This design was run with modified .lib files in place of the original ASAP7 PDK's. Gate delays, capacitances and power were changed (see the excerpt below), so these are not the results of the original ASAP7. The PDK's .lef, .gds and wire RC files are unchanged.

**src/rtl/gray_event_counter_if.sv**
```systemverilog
// Event-counter bus: event qualifier, direction and clear toward the counter;
// registered Gray state, binary count and terminal-count pulse back.
interface gray_event_counter_if #(
    parameter int WIDTH = 3
);
    logic             in_i;
    logic             dir_i;
    logic             clr_i;
    logic [WIDTH-1:0] state_o;
    logic [WIDTH-1:0] count_o;
    logic             op_o;

    modport master (
        output in_i, dir_i, clr_i,
        input  state_o, count_o, op_o
    );

    modport slave (
        input  in_i, dir_i, clr_i,
        output state_o, count_o, op_o
    );
endinterface

```
**src/rtl/gray_event_counter.sv**
```systemverilog
// Gray-coded up/down event counter, modulo MODULUS, with a one-cycle
// terminal-count pulse on every wrap. The Gray state is registered alongside
// the binary count so it can be sampled safely from another clock domain.
// Optional macro GRAY_COUNTER_CONSECUTIVE_EN: an idle cycle (in=0) clears the
// count, turning the block into a run-length detector for consecutive events.
module gray_event_counter #(
    parameter int WIDTH   = 3,
    parameter int MODULUS = 8
) (
    input  logic                  clk,
    input  logic                  rst_n,
    gray_event_counter_if.slave   bus
);

    if (WIDTH < 2 || WIDTH > 16 || MODULUS < 2 || MODULUS > (2 ** WIDTH)) begin : g_param_check
        $error("gray_event_counter: WIDTH must be 2..16 and MODULUS 2..2**WIDTH");
    end

    localparam logic [WIDTH-1:0] LAST   = WIDTH'(MODULUS - 1);
    // One bit wider than the count so the range check never degenerates
    // into a constant comparison when MODULUS == 2**WIDTH.
    localparam logic [WIDTH:0]   LAST_X = (WIDTH + 1)'(MODULUS - 1);

    logic [WIDTH-1:0] count_q, count_d;
    logic [WIDTH-1:0] state_q, state_d;
    logic             op_q, op_d;
    logic             illegal;

    assign illegal = ({1'b0, count_q} > LAST_X);

    // Next count and terminal pulse: clear, then recovery, then counting.
    always_comb begin
        count_d = count_q;
        op_d    = 1'b0;
        if (bus.clr_i) begin
            count_d = '0;
        end else if (illegal) begin
            count_d = '0;
        end else if (bus.in_i) begin
            if (bus.dir_i) begin
                if (count_q == LAST) begin
                    count_d = '0;
                    op_d    = 1'b1;
                end else begin
                    count_d = count_q + WIDTH'(1);
                end
            end else begin
                if (count_q == '0) begin
                    count_d = LAST;
                    op_d    = 1'b1;
                end else begin
                    count_d = count_q - WIDTH'(1);
                end
            end
        end
`ifdef GRAY_COUNTER_CONSECUTIVE_EN
        else begin
            count_d = '0;
        end
`endif
        state_d = count_d ^ (count_d >> 1);
    end

    // Count, Gray state and pulse all update on the same edge.
    always_ff @(posedge clk or negedge rst_n) begin
        if (!rst_n) begin
            count_q <= '0;
            state_q <= '0;
            op_q    <= 1'b0;
        end else begin
            count_q <= count_d;
            state_q <= state_d;
            op_q    <= op_d;
        end
    end

    assign bus.count_o = count_q;
    assign bus.state_o = state_q;
    assign bus.op_o    = op_q;

endmodule
```
**src/flat_wrapper.sv**
```systemverilog
// flat-port wrapper written by rule: the top's interface ports become plain ports
module gray_event_counter_flat 
#(
    parameter int WIDTH   = 3,
    parameter int MODULUS = 8
)
  (clk, rst_n, bus_in_i, bus_dir_i, bus_clr_i, bus_state_o, bus_count_o, bus_op_o);
  gray_event_counter_if #(.WIDTH(WIDTH)) bus_i ();
  input  logic clk;
  input  logic rst_n;
  input wire logic [$bits(bus_i.in_i)-1:0] bus_in_i;
  input wire logic [$bits(bus_i.dir_i)-1:0] bus_dir_i;
  input wire logic [$bits(bus_i.clr_i)-1:0] bus_clr_i;
  output wire logic [$bits(bus_i.state_o)-1:0] bus_state_o;
  output wire logic [$bits(bus_i.count_o)-1:0] bus_count_o;
  output wire logic [$bits(bus_i.op_o)-1:0] bus_op_o;
  assign bus_i.in_i = bus_in_i;
  assign bus_i.dir_i = bus_dir_i;
  assign bus_i.clr_i = bus_clr_i;
  assign bus_state_o = bus_i.state_o;
  assign bus_count_o = bus_i.count_o;
  assign bus_op_o = bus_i.op_o;
  gray_event_counter #(.WIDTH(WIDTH), .MODULUS(MODULUS)) u_core (.clk(clk), .rst_n(rst_n), .bus(bus_i));
endmodule
```
**config.mk**
```make
export PLATFORM = asap7
export DESIGN_NAME = gray_event_counter_flat
export DESIGN_NICKNAME = d
export VERILOG_FILES = /design/src/rtl/gray_event_counter_if.sv /design/src/rtl/gray_event_counter.sv /design/src/flat_wrapper.sv
export SDC_FILE = /design/constraint.sdc
export NUM_CORES = 1
export LEC_CHECK = 0
export ABC_AREA = 0
export BC_NLDM_LIB_FILES = /design/modified/asap7sc7p5t_AO_RVT_FF_nldm_211120.lib /design/modified/asap7sc7p5t_INVBUF_RVT_FF_nldm_220122.lib /design/modified/asap7sc7p5t_OA_RVT_FF_nldm_211120.lib /design/modified/asap7sc7p5t_SIMPLE_RVT_FF_nldm_211120.lib /design/modified/asap7sc7p5t_SEQ_RVT_FF_nldm_220123.lib
export BUFFER_PORTS_ARGS = -buffer_cell BUFx2_ASAP7_75t_R
export CORE_AREA = 1.2 1.2 5.3 5.5
export CORNER = BC
export CTS_BUF_LIST = BUFx2_ASAP7_75t_R BUFx4_ASAP7_75t_R BUFx8_ASAP7_75t_R
export DETAILED_ROUTE_END_ITERATION = 10
export DIE_AREA = 0 0 6.5 6.7
export MAX_ROUTING_LAYER = M5
export PLACE_DENSITY_LB_ADDON = 0.25
export SETUP_SLACK_MARGIN = 50.0
export SLEW_MARGIN = 20
export SYNTH_ARGS = -nofsm -noshare
export SYNTH_HDL_FRONTEND = slang
export SYNTH_SLANG_ARGS = --single-unit
```
**constraint.sdc**
```tcl
# times in ps, capacitances in fF
create_clock -name clk -period 480 [get_ports clk]
set_input_delay 96 -clock clk [delete_from_list [all_inputs] [get_ports clk]]
set_output_delay 96 -clock clk [all_outputs]
set_load 3 [all_outputs]
```
**asap7_excerpts/config.mk**
```make
# Some lines of asap7/config.mk
# A value set with ?= is a default, which the design's own settings replace.
export DONT_USE_CELLS          = *x1p*_ASAP7* *xp*_ASAP7*
export DONT_USE_CELLS          += SDF* ICG*
export IO_PLACER_H             ?= M4
export IO_PLACER_V             ?= M5
export PLACE_DENSITY ?= 0.60
export MIN_ROUTING_LAYER       ?= M2
export MIN_CLK_ROUTING_LAYER   ?= M4
export MAX_ROUTING_LAYER       ?= M7
```
**asap7_excerpts/tech.lef**
```lef
# Some lines of asap7/lef/asap7_tech_1x_201209.lef
LAYER M1
  TYPE ROUTING ;
  DIRECTION VERTICAL ;
  PITCH 0.036 ;
  WIDTH 0.018 ;
END M1
LAYER M2
  TYPE ROUTING ;
  DIRECTION HORIZONTAL ;
  WIDTH 0.018 ;
  PITCH 0.045 0.036 ;
END M2
LAYER M3
  TYPE ROUTING ;
  DIRECTION VERTICAL ;
  PITCH 0.036 ;
  WIDTH 0.018 ;
END M3
LAYER M4
  TYPE ROUTING ;
  DIRECTION HORIZONTAL ;
  PITCH 0.048 ;
  WIDTH 0.024 ;
END M4
LAYER M5
  TYPE ROUTING ;
  DIRECTION VERTICAL ;
  PITCH 0.048 ;
  WIDTH 0.024 ;
END M5
LAYER M6
  TYPE ROUTING ;
  DIRECTION HORIZONTAL ;
  PITCH 0.064 ;
  WIDTH 0.032 ;
END M6
LAYER M7
  TYPE ROUTING ;
  DIRECTION VERTICAL ;
  PITCH 0.064 ;
  WIDTH 0.032 ;
  TYPE ROUTING ;
  DIRECTION VERTICAL ;
END M7
# Some lines of asap7/lef/asap7sc7p5t_28_R_1x_220121a.lef
SITE asap7sc7p5t
  CLASS CORE ;
  SIZE 0.054 BY 0.270 ;
END asap7sc7p5t
```
**asap7_excerpts/setRC.tcl**
```tcl
# Some lines of asap7/setRC.tcl
# Resistance in kohm and capacitance in fF, per um of wire. Final timing uses extracted values instead.
set_layer_rc -layer M2 -resistance 4.62311E-02 -capacitance 1.84542E-01
set_layer_rc -layer M3 -resistance 3.63251E-02 -capacitance 1.53955E-01
set_layer_rc -layer M4 -resistance 2.03083E-02 -capacitance 1.89434E-01
set_layer_rc -layer M5 -resistance 1.93005E-02 -capacitance 1.71593E-01
set_layer_rc -layer M6 -resistance 1.18619E-02 -capacitance 1.76146E-01
set_layer_rc -layer M7 -resistance 1.25311E-02 -capacitance 1.47030E-01
set_wire_rc -signal -resistance 3.23151E-02 -capacitance 1.73323E-01
set_wire_rc -clock -resistance 5.13971E-02 -capacitance 1.44549E-01
```
**asap7_excerpts/modified/cells.lib**
```liberty
/* modified .lib: these are not the original PDK's values */
/* Excerpt of the modified library that the flow read. It holds, for a selection of cell families,
   the type with the most total area after synthesis of the first run. Some cells of the worst setup
   path after layout of the first run are included. Some of that path's arcs have their delay table,
   with only the index points near the path's slews and loads. The other tables are samples, cut to
   their first index points. Units and nominal conditions, the same in each file, are given once.
   Everything else is left out. */
/* /design/modified/asap7sc7p5t_AO_RVT_FF_nldm_211120.lib (modified) */
library (asap7sc7p5t_AO_RVT_FF_nldm_211120) {
  delay_model : table_lookup;
  capacitive_load_unit (1,ff);
  leakage_power_unit : "1pW";
  time_unit : "1ps";
  voltage_unit : "1V";
  input_threshold_pct_fall : 50;
  input_threshold_pct_rise : 50;
  nom_voltage : 0.77;
  output_threshold_pct_fall : 50;
  output_threshold_pct_rise : 50;
  slew_lower_threshold_pct_fall : 10;
  slew_lower_threshold_pct_rise : 10;
  slew_upper_threshold_pct_fall : 90;
  slew_upper_threshold_pct_rise : 90;
  lu_table_template (delay_template_7x7_x1) {
    variable_1 : input_net_transition;
    variable_2 : total_output_net_capacitance;
  }
  cell (AO21x2_ASAP7_75t_R) {
    area : 0.10206;
    leakage_power () {
      value : 214.622;
    }
    pin (Y) {
      direction : output;
      function : "(A1 * A2) + (B)";
      timing () {
        related_pin : "A1";
        timing_sense : positive_unate;
        timing_type : combinational;
        cell_rise (delay_template_7x7_x1) {
          index_1 ("5, 10, 20");
          index_2 ("1.44, 2.88, 5.76");
          values ( \
            "16.7785, 19.6133, 24.4974", \
            "17.8162, 20.6504, 25.5282", \
            "19.7697, 22.5985, 27.4779" \
          );
        }
      }
    }
    pin (A1) {
      direction : input;
      capacitance : 0.879882;
    }
    pin (A2) {
      direction : input;
      capacitance : 0.902492;
    }
    pin (B) {
      direction : input;
      capacitance : 0.902852;
    }
  }
}
/* /design/modified/asap7sc7p5t_INVBUF_RVT_FF_nldm_220122.lib (modified) */
library (asap7sc7p5t_INVBUF_RVT_FF_nldm_211120) {
  lu_table_template (delay_template_7x7_x1) {
    variable_1 : input_net_transition;
    variable_2 : total_output_net_capacitance;
  }
  power_lut_template (power_template_7x7_x1) {
    variable_1 : input_transition_time;
    variable_2 : total_output_net_capacitance;
  }
  cell (BUFx2_ASAP7_75t_R) {
    area : 0.0729;
    pin (Y) {
      direction : output;
      function : "A";
      timing () {
        related_pin : "A";
        timing_sense : positive_unate;
        timing_type : combinational;
        cell_rise (delay_template_7x7_x1) {
          index_1 ("20, 40, 80");
          index_2 ("2.88, 5.76");
          values ( \
            "28.5183, 34.5353", \
            "34.0805, 40.1173", \
            "41.3092, 47.4872" \
          );
        }
      }
    }
    pin (A) {
      direction : input;
      capacitance : 0.68091;
    }
  }
  cell (BUFx6f_ASAP7_75t_R) {
    area : 0.1458;
    leakage_power () {
      value : 469.674;
    }
    pin (Y) {
      direction : output;
      function : "A";
      internal_power () {
        related_pin : "A";
        rise_power (power_template_7x7_x1) {
          index_1 ("5, 10, 20");
          index_2 ("2.88, 5.76, 11.52");
          values ( \
            "0.942852, 0.981377, 1.02685", \
            "0.919805, 0.956131, 0.988566", \
            "0.909717, 0.936062, 0.953179" \
          );
        }
      }
    }
    pin (A) {
      direction : input;
      capacitance : 1.57313;
    }
  }
  cell (INVx1_ASAP7_75t_R) {
    area : 0.04374;
    leakage_power () {
      value : 44.0319;
    }
    pin (Y) {
      direction : output;
      function : "!A";
    }
    pin (A) {
      direction : input;
      capacitance : 0.724739;
    }
  }
  cell (INVx3_ASAP7_75t_R) {
    area : 0.0729;
    pin (Y) {
      direction : output;
      function : "!A";
      timing () {
        related_pin : "A";
        timing_sense : negative_unate;
        timing_type : combinational;
        cell_rise (delay_template_7x7_x1) {
          index_1 ("40, 80, 160");
          index_2 ("1.44, 2.88");
          values ( \
            "13.4967, 17.852", \
            "18.2262, 23.9707", \
            "25.252, 32.8423" \
          );
        }
      }
    }
    pin (A) {
      direction : input;
      capacitance : 2.07702;
    }
  }
}
/* /design/modified/asap7sc7p5t_OA_RVT_FF_nldm_211120.lib (modified) */
library (asap7sc7p5t_OA_RVT_FF_nldm_211120) {
  lu_table_template (delay_template_7x7_x1) {
    variable_1 : input_net_transition;
    variable_2 : total_output_net_capacitance;
  }
  cell (OA211x2_ASAP7_75t_R) {
    area : 0.11664;
    leakage_power () {
      value : 137.338;
    }
    pin (Y) {
      direction : output;
      function : "(A1 * B * C) + (A2 * B * C)";
      timing () {
        related_pin : "A1";
        timing_sense : positive_unate;
        timing_type : combinational;
        cell_rise (delay_template_7x7_x1) {
          index_1 ("5, 10");
          index_2 ("1.44, 2.88");
          values ( \
            "18.5846, 21.3538", \
            "19.9476, 22.6248" \
          );
        }
      }
    }
    pin (A1) {
      direction : input;
      capacitance : 0.633164;
    }
    pin (A2) {
      direction : input;
      capacitance : 0.66739;
    }
    pin (B) {
      direction : input;
      capacitance : 0.51131;
    }
    pin (C) {
      direction : input;
      capacitance : 0.523295;
    }
  }
}
/* /design/modified/asap7sc7p5t_SIMPLE_RVT_FF_nldm_211120.lib (modified) */
library (asap7sc7p5t_SIMPLE_RVT_FF_nldm_250407) {
  lu_table_template (delay_template_7x7) {
    variable_1 : input_net_transition;
    variable_2 : total_output_net_capacitance;
  }
  power_lut_template (power_template_7x7) {
    variable_1 : input_transition_time;
    variable_2 : total_output_net_capacitance;
  }
  cell (AND3x1_ASAP7_75t_R) {
    area : 0.08748;
    cell_leakage_power : 116.713;
    leakage_power () {
      value : 116.713;
    }
    pin (Y) {
      direction : output;
      function : "(A * B * C)";
      timing () {
        related_pin : "A";
        timing_sense : positive_unate;
        timing_type : combinational;
        cell_rise (delay_template_7x7) {
          index_1 ("5, 10, 20");
          index_2 ("0.72, 1.44");
          values ( \
            "14.431, 16.7764", \
            "15.5814, 17.9138", \
            "17.8619, 20.2065" \
          );
        }
      }
      internal_power () {
        related_pin : "C";
        rise_power (power_template_7x7) {
          index_1 ("5, 10");
          index_2 ("0.72, 1.44");
          values ( \
            "0.583021, 0.598854", \
            "0.56583, 0.581492" \
          );
        }
      }
    }
    pin (A) {
      direction : input;
      capacitance : 0.607589;
    }
    pin (B) {
      direction : input;
      capacitance : 0.569576;
    }
    pin (C) {
      direction : input;
      capacitance : 0.600238;
    }
  }
  cell (NAND2x2_ASAP7_75t_R) {
    area : 0.1458;
    cell_leakage_power : 189.861;
    leakage_power () {
      value : 189.861;
    }
    pin (Y) {
      direction : output;
      function : "(!A) + (!B)";
      timing () {
        related_pin : "A";
        timing_sense : negative_unate;
        timing_type : combinational;
        cell_rise (delay_template_7x7) {
          index_1 ("5, 10");
          index_2 ("1.44, 2.88, 5.76");
          values ( \
            "12.3236, 15.5518, 21.8181", \
            "14.9578, 18.2056, 24.5118" \
          );
        }
      }
    }
    pin (A) {
      direction : input;
      capacitance : 2.95972;
    }
    pin (B) {
      direction : input;
      capacitance : 3.13268;
    }
  }
  cell (NOR2x1_ASAP7_75t_R) {
    area : 0.08748;
    cell_leakage_power : 59.176;
    leakage_power () {
      value : 59.176;
    }
    pin (Y) {
      direction : output;
      function : "(!A * !B)";
      timing () {
        related_pin : "A";
        timing_sense : negative_unate;
        timing_type : combinational;
        cell_rise (delay_template_7x7) {
          index_1 ("5, 10");
          index_2 ("0.72, 1.44, 2.88");
          values ( \
            "5.90341, 7.54702, 10.7617", \
            "6.96379, 8.65986, 11.8906" \
          );
        }
      }
    }
    pin (A) {
      direction : input;
      capacitance : 1.05676;
    }
    pin (B) {
      direction : input;
      capacitance : 1.07106;
    }
  }
  cell (OR3x1_ASAP7_75t_R) {
    area : 0.08748;
    cell_leakage_power : 78.6312;
    leakage_power () {
      value : 78.6312;
    }
    pin (Y) {
      direction : output;
      function : "(A) + (B) + (C)";
      timing () {
        related_pin : "A";
        timing_sense : positive_unate;
        timing_type : combinational;
        cell_rise (delay_template_7x7) {
          index_1 ("5, 10, 20");
          index_2 ("0.72, 1.44");
          values ( \
            "8.98698, 10.8595", \
            "10.253, 12.1279", \
            "11.9822, 13.8841" \
          );
        }
      }
    }
    pin (A) {
      direction : input;
      capacitance : 0.719065;
    }
    pin (B) {
      direction : input;
      capacitance : 0.674506;
    }
    pin (C) {
      direction : input;
      capacitance : 0.710895;
    }
  }
  cell (TIEHIx1_ASAP7_75t_R) {
    area : 0.04374;
    cell_leakage_power : 1.11565;
    leakage_power () {
      value : 1.11565;
    }
    pin (H) {
      direction : output;
      function : "1";
    }
  }
  cell (XNOR2x2_ASAP7_75t_R) {
    area : 0.16038;
    cell_leakage_power : 177.52;
    leakage_power () {
      value : 177.52;
    }
    pin (Y) {
      direction : output;
      function : "(A * B) + (!A * !B)";
      timing () {
        related_pin : "A";
        timing_sense : non_unate;
        timing_type : combinational;
        cell_rise (delay_template_7x7) {
          index_1 ("5, 10, 20");
          index_2 ("1.44, 2.88, 5.76");
          values ( \
            "24.2603, 26.9132, 31.676", \
            "25.6121, 28.2713, 33.0293", \
            "27.9781, 30.6339, 35.4042" \
          );
        }
      }
    }
    pin (A) {
      direction : input;
      capacitance : 1.47185;
    }
    pin (B) {
      direction : input;
      capacitance : 1.3795;
    }
  }
}
/* /design/modified/asap7sc7p5t_SEQ_RVT_FF_nldm_220123.lib (modified) */
library (asap7sc7p5t_SEQ_RVT_FF_nldm_220123) {
  lu_table_template (delay_template_7x7) {
    variable_1 : input_net_transition;
    variable_2 : total_output_net_capacitance;
  }
  power_lut_template (passive_power_template_7x1) {
    variable_1 : input_transition_time;
  }
  cell (DFFASRHQNx1_ASAP7_75t_R) {
    area : 0.37908;
    leakage_power () {
      value : 184.951;
    }
    pin (QN) {
      direction : output;
      function : "IQN";
      timing () {
        related_pin : "CLK";
        timing_sense : non_unate;
        timing_type : rising_edge;
        cell_fall (delay_template_7x7) {
          index_1 ("10, 20, 40");
          index_2 ("5.76, 11.52, 23.04");
          values ( \
            "67.7721, 85.9483, 118.368", \
            "71.0541, 89.2271, 121.64", \
            "75.9042, 94.0884, 126.541" \
          );
        }
      }
    }
    pin (CLK) {
      direction : input;
      capacitance : 0.633972;
      internal_power () {
        when : "(!D * !RESETN * !SETN * !QN)";
        rise_power (passive_power_template_7x1) {
          index_1 ("5, 10");
          values ( \
            "0.645585, 0.636244" \
          );
        }
      }
    }
    pin (D) {
      direction : input;
      capacitance : 0.785521;
    }
    pin (RESETN) {
      direction : input;
      capacitance : 1.01167;
    }
    pin (SETN) {
      direction : input;
      capacitance : 1.46722;
    }
    ff (IQN,IQNN) {
      clear : "!SETN";
      clocked_on : "CLK";
      next_state : "!D";
      preset : "!RESETN";
    }
  }
}
```
The following results are with the modified .lib, not the original.
# --- Cells and area after synthesis of the first run, for the excerpt's cell types ---
synth_cells_by_type:
  columns: ["cell", "n", "area_um2"]
  rows:
  - ["DFFASRHQNx1", 6, 2.274]
  - ["AND3x1", 5, 0.437]
  - ["BUFx6f", 3, 0.437]
  - ["AO21x2", 3, 0.306]
  - ["NOR2x1", 3, 0.262]
  - ["OA211x2", 2, 0.233]
  - ["INVx1", 5, 0.219]
  - ["XNOR2x2", 1, 0.160]
  - ["INVx3", 2, 0.146]
  - ["NAND2x2", 1, 0.146]
  - ["OR3x1", 1, 0.087]
  - ["BUFx2", 1, 0.073]
  - ["TIEHIx1", 1, 0.044]
  - ["other types (9)", 13, 1.298]
  - ["total", 47, 6.124]

# --- Cell delays on the worst setup path of the routed design of the first run ---
# Loads are pin plus wire capacitance. Wire resistance can move a delay away from a plain table lookup.
layout_path_start:
  path_kind: "reg2out"
  launch_clk_at_ps: 41.4
layout_arcs:
  columns: ["cell", "pins", "edge_in_out", "input_wire_delay_ps", "in_slew_ps", "fanout", "load_cap_fF", "cell_delay_ps", "out_arrival_ps"]
  rows:
  - ["DFFASRHQNx1", "CLK to QN", "rise to fall", 0.0, 14.5, 9, 10.83, 84.0, 125.4]
  - ["INVx3", "A to Y", "fall to rise", 2.2, 80.4, 2, 1.80, 19.7, 147.3]
  - ["BUFx2", "A to Y", "rise to rise", 0.1, 24.2, 1, 3.20, 30.2, 177.6]
layout_path_end:
  t_arrival_ps: 178.0
  required_time_ps: 384.0
  path_slack_ps: 206.0

The following results are with the modified .lib, not the original.
==> impl_metrics.env, run 1 <==
export IMPL_via_per_inst=4.34
export IMPL_antenna_left=0
export IMPL_cts_sinks=6
export IMPL_rsz0062_at_grt="no"
export IMPL_fin_util=0.471
export IMPL_fin_crit_ps=274
export IMPL_cts_tree="built"
export IMPL_drt_pass1_iterations=2
export IMPL_m4_length_um=3
export IMPL_fmax_ghz=3.65
export IMPL_nNetsFinal=69
export IMPL_core_area_sq_um=16.4
export IMPL_drive_above_1_share=0.484
export IMPL_layout_commonest_cell="BUFx2"
export IMPL_grt_pass1_vias=420
export IMPL_status="finished clean"
export IMPL_diodes=0
export IMPL_ys_seq_area_frac=0.371
export IMPL_routedWlPerCell_um=1.04
export IMPL_ys_ff_latch=6
export IMPL_rr_startpoint="u_core.bus.count_o[1]"
export IMPL_die_area_sq_um=43.6
export IMPL_start_util=0.373
export IMPL_max_vdd_ir_drop_uv=1940
export IMPL_hold_viol=0
export IMPL_die_y_um=6.70
export IMPL_crit_path_max_fanout=9
export IMPL_htreeDepth=1
export IMPL_numCtsBuffers=3
export IMPL_path_clk_slew_ps=14
export IMPL_slew_limit_headroom=0.721
export IMPL_synth_async_sr_flop_share=1.00
export IMPL_end_kind="output port"
export IMPL_clockBufferDepth=2
export IMPL_crit_slowest_cell="DFFASRHQNx1"
export IMPL_layout_common_cells="BUFx2, DFFASRHQNx1, TIEHIx1"
export IMPL_track_usage=0.0386
export IMPL_ys_flop_type="DFFASRHQNx1"
export IMPL_r2r_end="u_core.bus.state_o[1]"
export IMPL_yosysWarnings=1
export IMPL_hold_buffers=0
export IMPL_syn_cell_area_sq_um=6.12
export IMPL_die_x_um=6.50
export IMPL_cp_data_required_time_ps=384
export IMPL_fin_tns_setup_ps=0
export IMPL_ys_types=22
export IMPL_crit_buf_inv=2
export IMPL_finalWirelength_um=96
export IMPL_area_delta_synth_final_pct=26.2
export IMPL_netlist_instances=47
export IMPL_min_path_type="input pin to asynchronous set/reset pin"
export IMPL_worstPathArrival_ps=178
export IMPL_slew_viol_final=0
export IMPL_port_buffers=11
export IMPL_grt_max_degree=11
export IMPL_io_pins=12
export IMPL_drc=0
export IMPL_fin_skew_ps=1.69
export IMPL_syn_area_per_cell_sq_um=0.130
export IMPL_p_per_area_nw_per_um2=9650
export IMPL_gp_congestion=0.456
export IMPL_timing_final_crit_share=0.571
export IMPL_tightest_slew_ps=89.3
export IMPL_cts_setup_buffers=0
export IMPL_m2_length_um=42
export IMPL_wl_m3_um=44
export IMPL_root_buffer="BUFx2"
export IMPL_vias=399
export IMPL_worstSkewPairLatency_ps=41
export IMPL_grt_pass1_wl_um=157
export IMPL_maxCapViolCount=0
export IMPL_setup_viol=0
export IMPL_fill_cells=106
export IMPL_place_detailed_hpwl_um=80.8
export IMPL_drtIter0Drc=1
export IMPL_cp_start_kind="register"
export IMPL_power_leakage_uw=0.00559
export IMPL_grt_ovfl_total=0
export IMPL_r2r_slack_ps=290
export IMPL_rows=15
export IMPL_crit_family="flip-flops"
export IMPL_worstPathCellList="INVx3 > BUFx2"
export IMPL_reg2reg_depth=4
export IMPL_cpPeakStageDelay_ps=84
export IMPL_path_class="register to output port"
export IMPL_ctsResizeCount=0
-- cell type report --
type,count,area [sq um],share of cell area
Multi-Input combinational cell,28,2.87,0.372
Sequential cell,6,2.27,0.294
Tap cell,30,0.875,0.113
Timing Repair Buffer,11,0.802,0.104
Inverter,8,0.423,0.0547
Tie cell,6,0.262,0.0340
Clock buffer,3,0.219,0.0283
-- worst reg2reg max path: stages (launching register included) --
cell	delay, ps
DFFASRHQNx1	84
AO21x2	40
NAND2x2	17
AND3x1	19
AO21x2	14
-- how the worst max path moves through the flow --
stage / startpoint / to / cells past startpoint
floorplan: u_core.bus.count_o[2] / bus_state_o[2] / 2
global placement: bus_in_i / u_core.bus.state_o[1] / 5
detailed placement: bus_in_i / u_core.bus.state_o[1] / 5
CTS: u_core.bus.count_o[1] / bus_count_o[1] / 2
global route: u_core.bus.count_o[1] / bus_count_o[1] / 2
finish: u_core.bus.count_o[1] / bus_count_o[1] / 2
-- synthesized netlist by cell type, types with 2 or more instances --
| library cell | n | area share |
|---|---|---|
| INVx3 | 2 | 0.024 |
| OA211x2 | 2 | 0.038 |
| INVx1 | 5 | 0.036 |
| AND2x2 | 4 | 0.057 |
| AO21x2 | 3 | 0.050 |
| DFFASRHQNx1 | 6 | 0.37 |
| BUFx6f | 3 | 0.071 |
| AND3x1 | 5 | 0.071 |
| OAI21x1 | 2 | 0.038 |
| NOR2x1 | 3 | 0.043 |
-- where the power goes --
group	internal, uW	total, uW	switching [uW]
combinational	13.2	23.1	9.88
sequential	28.9	32.0	3.04
clock	12.0	19.5	7.54
total	54.1	74.5	20.5
-- per-stage QoR --
stage | cell area, sq um | hold WS [ps] | total power (uW) | worst slack (ps) | instances
after floorplan | 6.34 | 65.1 | 53.1 | 263 | 52
after detailed placement | 7.51 | 71.8 | 55.8 | 246 | 89
final | 7.73 | 53.5 | 74.5 | 206 | 92
after global placement | 7.51 | 72.2 | 55.7 | 247 | 89
after CTS | 7.73 | 53.5 | 74.9 | 205 | 92
after global routing | 7.73 | 53.9 | 76.5 | 199 | 92
-- sequential cells by signal, summed over array words and instances (netlist names) --
| register | flops |
|---|---|
| u_core.bus.state_o | 2 |
| u_core.bus.count_o | 3 |
| u_core.bus.op_o | 1 |
-- per-layer routing --
layer,track usage,part of all wire
M5,0.0309,0.063
M4,0.000970,0.031
M6,-,0
M2,0.0594,0.44
M7,-,0
M3,0.0556,0.46
-- cells by family (layout without fill, tap and decap cells) --
group	count (synthesis)	after routing	share of synthesized area
compound gates	10	10	0.176
xor+xnor	2	2	0.0524
buf+inv	12	22	0.152
flops	6	6	0.371
other cells	1	6	0.00714
simple gates	16	16	0.240
Note: power is estimated with default switching activity, not from simulation.
==> inputs of run 2 (changes only) <==
ABC_AREA = 1   (was 0)
clock period = 250 ps   (was 480 ps; I/O delays follow)
The following results are with the modified .lib, not the original.
==> impl_metrics.env, run 2 <==
export IMPL_via_per_inst=4.36
export IMPL_die_y_um=6.70
export IMPL_ys_ff_latch=6
export IMPL_p_per_area_nw_per_um2=17800
export IMPL_worstSkewPairLatency_ps=42
export IMPL_hold_viol=0
export IMPL_worstPathCellList="INVx8 > BUFx6f"
export IMPL_maxCapViolCount=0
export IMPL_syn_area_per_cell_sq_um=0.149
export IMPL_rsz0062_at_grt="yes"
export IMPL_cts_sinks=6
export IMPL_ys_types=18
export IMPL_layout_common_cells="BUFx2, NOR2x2, DFFASRHQNx1, TIEHIx1"
export IMPL_diodes=0
export IMPL_netlist_instances=45
export IMPL_cp_start_kind="register"
export IMPL_root_buffer="BUFx2"
export IMPL_status="finished clean"
export IMPL_synth_async_sr_flop_share=1.00
export IMPL_nNetsFinal=74
export IMPL_fin_crit_ps=208
export IMPL_core_area_sq_um=16.4
export IMPL_worstPathArrival_ps=158
export IMPL_grt_ovfl_total=0
export IMPL_die_area_sq_um=43.6
export IMPL_vias=423
export IMPL_use_m2=0.0596
export IMPL_port_buffers=11
export IMPL_place_detailed_hpwl_um=81.2
export IMPL_ys_flop_type="DFFASRHQNx1"
export IMPL_holdWs_ps=7.18
export IMPL_gr_max_usage_layer="M2"
export IMPL_layout_commonest_cell="BUFx2"
export IMPL_tightest_slew_ps=63.5
export IMPL_grt_pass1_wl_um=171
export IMPL_fin_skew_ps=1.43
export IMPL_slew_limit_headroom=0.802
export IMPL_end_kind="output port"
export IMPL_ys_seq_area_frac=0.339
export IMPL_yosysTopAreaCell="DFFASRHQNx1"
export IMPL_crit_slowest_cell="DFFASRHQNx1"
export IMPL_cpPeakStageDelay_ps=74
export IMPL_die_x_um=6.50
export IMPL_synth_top_area_frac=0.339
export IMPL_start_util=0.409
export IMPL_fin_tns_setup_ps=0
export IMPL_clockBufferDepth=2
export IMPL_rows=15
export IMPL_syn_cell_area_sq_um=6.71
export IMPL_largest_reg_flops=3
export IMPL_synthTopCellsByArea="DFFASRHQNx1, NOR2x2, NOR3x2, NOR3x1, OAI21x1"
export IMPL_drive_above_1_share=0.567
export IMPL_min_path_type="input pin to asynchronous set/reset pin"
export IMPL_slew_viol_final=0
export IMPL_max_vdd_ir_drop_uv=4280
export IMPL_area_delta_synth_final_pct=39.8
export IMPL_gp_congestion=0.471
export IMPL_finalWirelength_um=98
export IMPL_cts_tree="built"
export IMPL_drc=0
export IMPL_numCtsBuffers=3
export IMPL_grt_max_degree=7
export IMPL_setup_viol=0
export IMPL_timing_final_crit_share=0.830
export IMPL_htreeDepth=1
export IMPL_yosysWarnings=1
export IMPL_routedWlPerCell_um=1.01
export IMPL_power_leakage_uw=0.00650
export IMPL_fmax_ghz=4.82
export IMPL_io_pins=12
export IMPL_fill_cells=103
export IMPL_track_usage=0.0431
export IMPL_crit_path_max_fanout=3
export IMPL_cp_data_required_time_ps=200
export IMPL_grt_util_m4=0.0165
export IMPL_synth_common_cells="DFFASRHQNx1, INVx1, NOR2x2"
export IMPL_path_clk_slew_ps=15
export IMPL_drt_pass1_iterations=2
export IMPL_use_m3=0.0587
export IMPL_drtIter0Drc=4
export IMPL_antenna_left=0
export IMPL_grt_pass1_vias=418
export IMPL_path_class="register to output port"
## run 2: repair_timing
action,in CTS,in global routing
setup buffers,4,1
hold buffers,0,0
pin swaps,0,2
setup endpoints to repair,4,6
resized for setup,0,7
## run 2: report_power, final
part           switching [uW]  internal (uW)
clock network            15.1           23.0
logic                    31.1           34.1
registers                3.45           60.3
total                    49.7            117
## run 2: metal layers
metal | up-vias | wire length, um
M2 | 223 | 34
M5 | 0 | 11
M3 | 19 | 44
M6 | 0 | 0
M7 | - | 0
M4 | 13 | 7
M1 | 168 | -
## run 2: logic make-up after synthesis
kind of cell,after synthesis,synth area share
compound gates,6,0.102
xor+xnor,2,0.0500
other cells,1,0.00652
flops,6,0.339
buf+inv,12,0.120
simple gates,18,0.383
## run 2: worst paths after layout
check	startpoint	endpoint	slack (ps)	cells after the start
setup reg to reg	u_core.bus.count_o[0]	u_core.bus.state_o[1]	47	8
max in group asynchronous	rst_n	u_core.bus.count_o[0]	231	1
min in group clk	bus_clr_i	u_core.bus.count_o[1]	34	2
hold / removal	rst_n	u_core.bus.count_o[2]	7	1
setup / recovery	u_core.bus.count_o[0]	bus_count_o[0]	42	2
hold reg to reg	u_core.bus.count_o[2]	u_core.bus.op_o	66	2
## run 2: through the flow
step	cells	utilization	instance area [sq um]	total power, uW	worst slack [ps]
final	97	0.572	9.37	167	42.5
after global routing	97	0.572	9.37	172	36.6
after global placement	89	0.511	8.38	121	54.2
after floorplan	50	-	6.93	110	60.2
after detailed placement	89	0.511	8.38	121	53.9
after CTS	96	0.546	8.95	163	36.7
## run 2: critical path, delay by kind of cell, from the launching register on
family / cells / cell delay, ps
buffers and inverters: 2 / 40
flip-flops: 1 / 74
## run 2: cell type report
class / count / area, sq um / share of cell area
sequential: 6 / 2.27 / 0.243
timing repair buffer: 16 / 1.37 / 0.146
tap: 30 / 0.875 / 0.0933
clock buffer: 3 / 0.219 / 0.0233
tie: 6 / 0.262 / 0.0280
multi-input combinational: 26 / 3.78 / 0.403
inverter: 10 / 0.598 / 0.0638
==> inputs of run 3 (changes only) <==
ABC_AREA = 0   (was 1)
clock period = 211 ps   (was 250 ps; I/O delays follow)
The following results are with the modified .lib, not the original.
==> impl_metrics.env, run 3 (synthesis results as in run 1) <==
export IMPL_vias=482
export IMPL_worstPathArrival_ps=214
export IMPL_via_per_inst=4.68
export IMPL_setup_slack_ps=24.5
export IMPL_diodes=0
export IMPL_end_kind="register"
export IMPL_start_util=0.373
export IMPL_largest_reg_flops=3
export IMPL_grt_max_degree=9
export IMPL_die_area_sq_um=43.6
export IMPL_cp_data_required_time_ps=239
export IMPL_rows=15
export IMPL_rsz0062_at_grt="yes"
export IMPL_status="finished clean"
export IMPL_fin_area_sq_um=8.94
export IMPL_die_y_um=6.70
export IMPL_root_buffer="BUFx2"
export IMPL_htreeDepth=1
export IMPL_m4_length_um=7
export IMPL_pre_cts_ws_ps=32.4
export IMPL_io_pins=12
export IMPL_nNetsFinal=80
export IMPL_fin_util=0.545
export IMPL_worstSkewPairLatency_ps=42
export IMPL_cts_tree="built"
export IMPL_rr_startpoint="u_core.bus.count_o[0]"
export IMPL_core_area_sq_um=16.4
export IMPL_dpl_cell_area_sq_um=7.70
export IMPL_grt_pass1_vias=443
export IMPL_drc=0
export IMPL_multiInputGateArea_sq_um=2.87
export IMPL_drive_above_1_share=0.575
export IMPL_tightest_slew_ps=37.6
export IMPL_layout_commonest_cell="BUFx3"
export IMPL_port_buffers=11
export IMPL_r2r_end="u_core.bus.state_o[1]"
export IMPL_p_per_area_nw_per_um2=21500
export IMPL_drt_pass1_iterations=1
export IMPL_reg2reg_depth=5
export IMPL_clockBufferDepth=2
export IMPL_power_leakage_uw=0.00809
export IMPL_die_x_um=6.50
export IMPL_gp_congestion=0.449
export IMPL_path_clk_slew_ps=16
export IMPL_cts_sinks=6
export IMPL_area_delta_synth_final_pct=45.9
export IMPL_total_power_uw=192
export IMPL_crit_buf_inv=1
export IMPL_min_path_type="input pin to asynchronous set/reset pin"
export IMPL_layout_common_cells="BUFx3, BUFx2, DFFASRHQNx1, TIEHIx1, AND3x1"
export IMPL_max_vdd_ir_drop_uv=3840
export IMPL_setup_viol=0
export IMPL_grt_ovfl_total=0
export IMPL_track_usage=0.0484
export IMPL_finalWirelength_um=116
export IMPL_r2r_slack_ps=25
export IMPL_antenna_left=0
export IMPL_cp_start_kind="register"
export IMPL_place_detailed_hpwl_um=87.2
export IMPL_crit_path_max_fanout=5
export IMPL_hold_viol=0
export IMPL_timing_final_crit_share=0.884
export IMPL_fmax_ghz=5.36
export IMPL_crit_family="flip-flops"
export IMPL_slew_limit_headroom=0.883
export IMPL_fin_tns_setup_ps=0
export IMPL_fill_cells=95
export IMPL_grt_pass1_wl_um=190
export IMPL_cpPeakStageDelay_ps=59
export IMPL_fin_skew_ps=1.42
export IMPL_slew_viol_final=0
export IMPL_worstPathCellList="BUFx3 > AO21x2 > NAND2x2 > AND3x1 > AO21x2"
export IMPL_highest_layer="M5"
export IMPL_wl_m3_um=54
export IMPL_worst_path_most_repeated_cell="AO21x2"
export IMPL_drtIter0Drc=0
export IMPL_path_class="register to register"
export IMPL_m2_length_um=48
export IMPL_fin_crit_ps=186
export IMPL_crit_slowest_cell="DFFASRHQNx1"
export IMPL_routedWlPerCell_um=1.13
export IMPL_maxCapViolCount=0
export IMPL_numCtsBuffers=3
export IMPL_area_sequential_sq_um=2.27
[run 3: cell types whose count changed in the layout (fill, tap and decap cells not counted), moves of 3 or more]
cell    previous run  this run
BUFx3              4        14
BUFx2             13         8
AO21x2             0         3
AND3x1             0         5
AND2x2             0         4
NOR2x2             6         0
NOR3x2             3         0
[run 3: where the power goes]
| part | switching (uW) | internal [uW] |
|---|---|---|
| clock network | 18.8 | 27.3 |
| registers | 2.89 | 65.7 |
| logic | 30.5 | 46.7 |
| total | 52.2 | 140 |
[run 3: metal layers]
layer	vias up	track usage
M7	-	-
M4	6	0.00970
M3	25	0.0701
M5	0	0.0278
M6	0	-
M2	257	0.0756
M1	194	-
[run 3: area by class of cell]
type	instances	share of cell area
Clock buffer	3	0.0245
Inverter	8	0.0489
Multi-Input combinational cell	28	0.321
Sequential cell	6	0.254
Tap cell	30	0.0979
Tie cell	6	0.0294
Timing Repair Buffer	22	0.223
[run 3: what timing repair did]
item / in CTS / in global routing
hold endpoints to repair: 0 / 4
pin swaps: 1 / 0
setup buffers: 6 / 2
endpoints found under the setup margin: 9 / 12
resized for setup: 10 / 2
hold buffers: 0 / 1
[run 3: worst max-delay path by stage]
| stage | startpoint | end | slack, ps | depth (start not counted) |
|---|---|---|---|---|
| after global routing | u_core.bus.count_o[2] | bus_count_o[2] | 20 | 2 |
| after CTS | u_core.bus.count_o[0] | u_core.bus.state_o[1] | 25 | 5 |
| after floorplan | u_core.bus.count_o[1] | u_core.bus.state_o[1] | 43 | 5 |
| final | u_core.bus.count_o[0] | u_core.bus.state_o[1] | 25 | 5 |
| after detailed placement | u_core.bus.count_o[0] | u_core.bus.state_o[1] | 32 | 4 |
| after global placement | u_core.bus.count_o[0] | u_core.bus.state_o[1] | 35 | 4 |
[run 3: through the flow]
step                      cells  hold slack [ps]
after CTS                   100            0.264
after global routing        103             18.7
after detailed placement     91             47.9
after floorplan              52             22.4
after global placement       91             47.9
final                       103             18.3
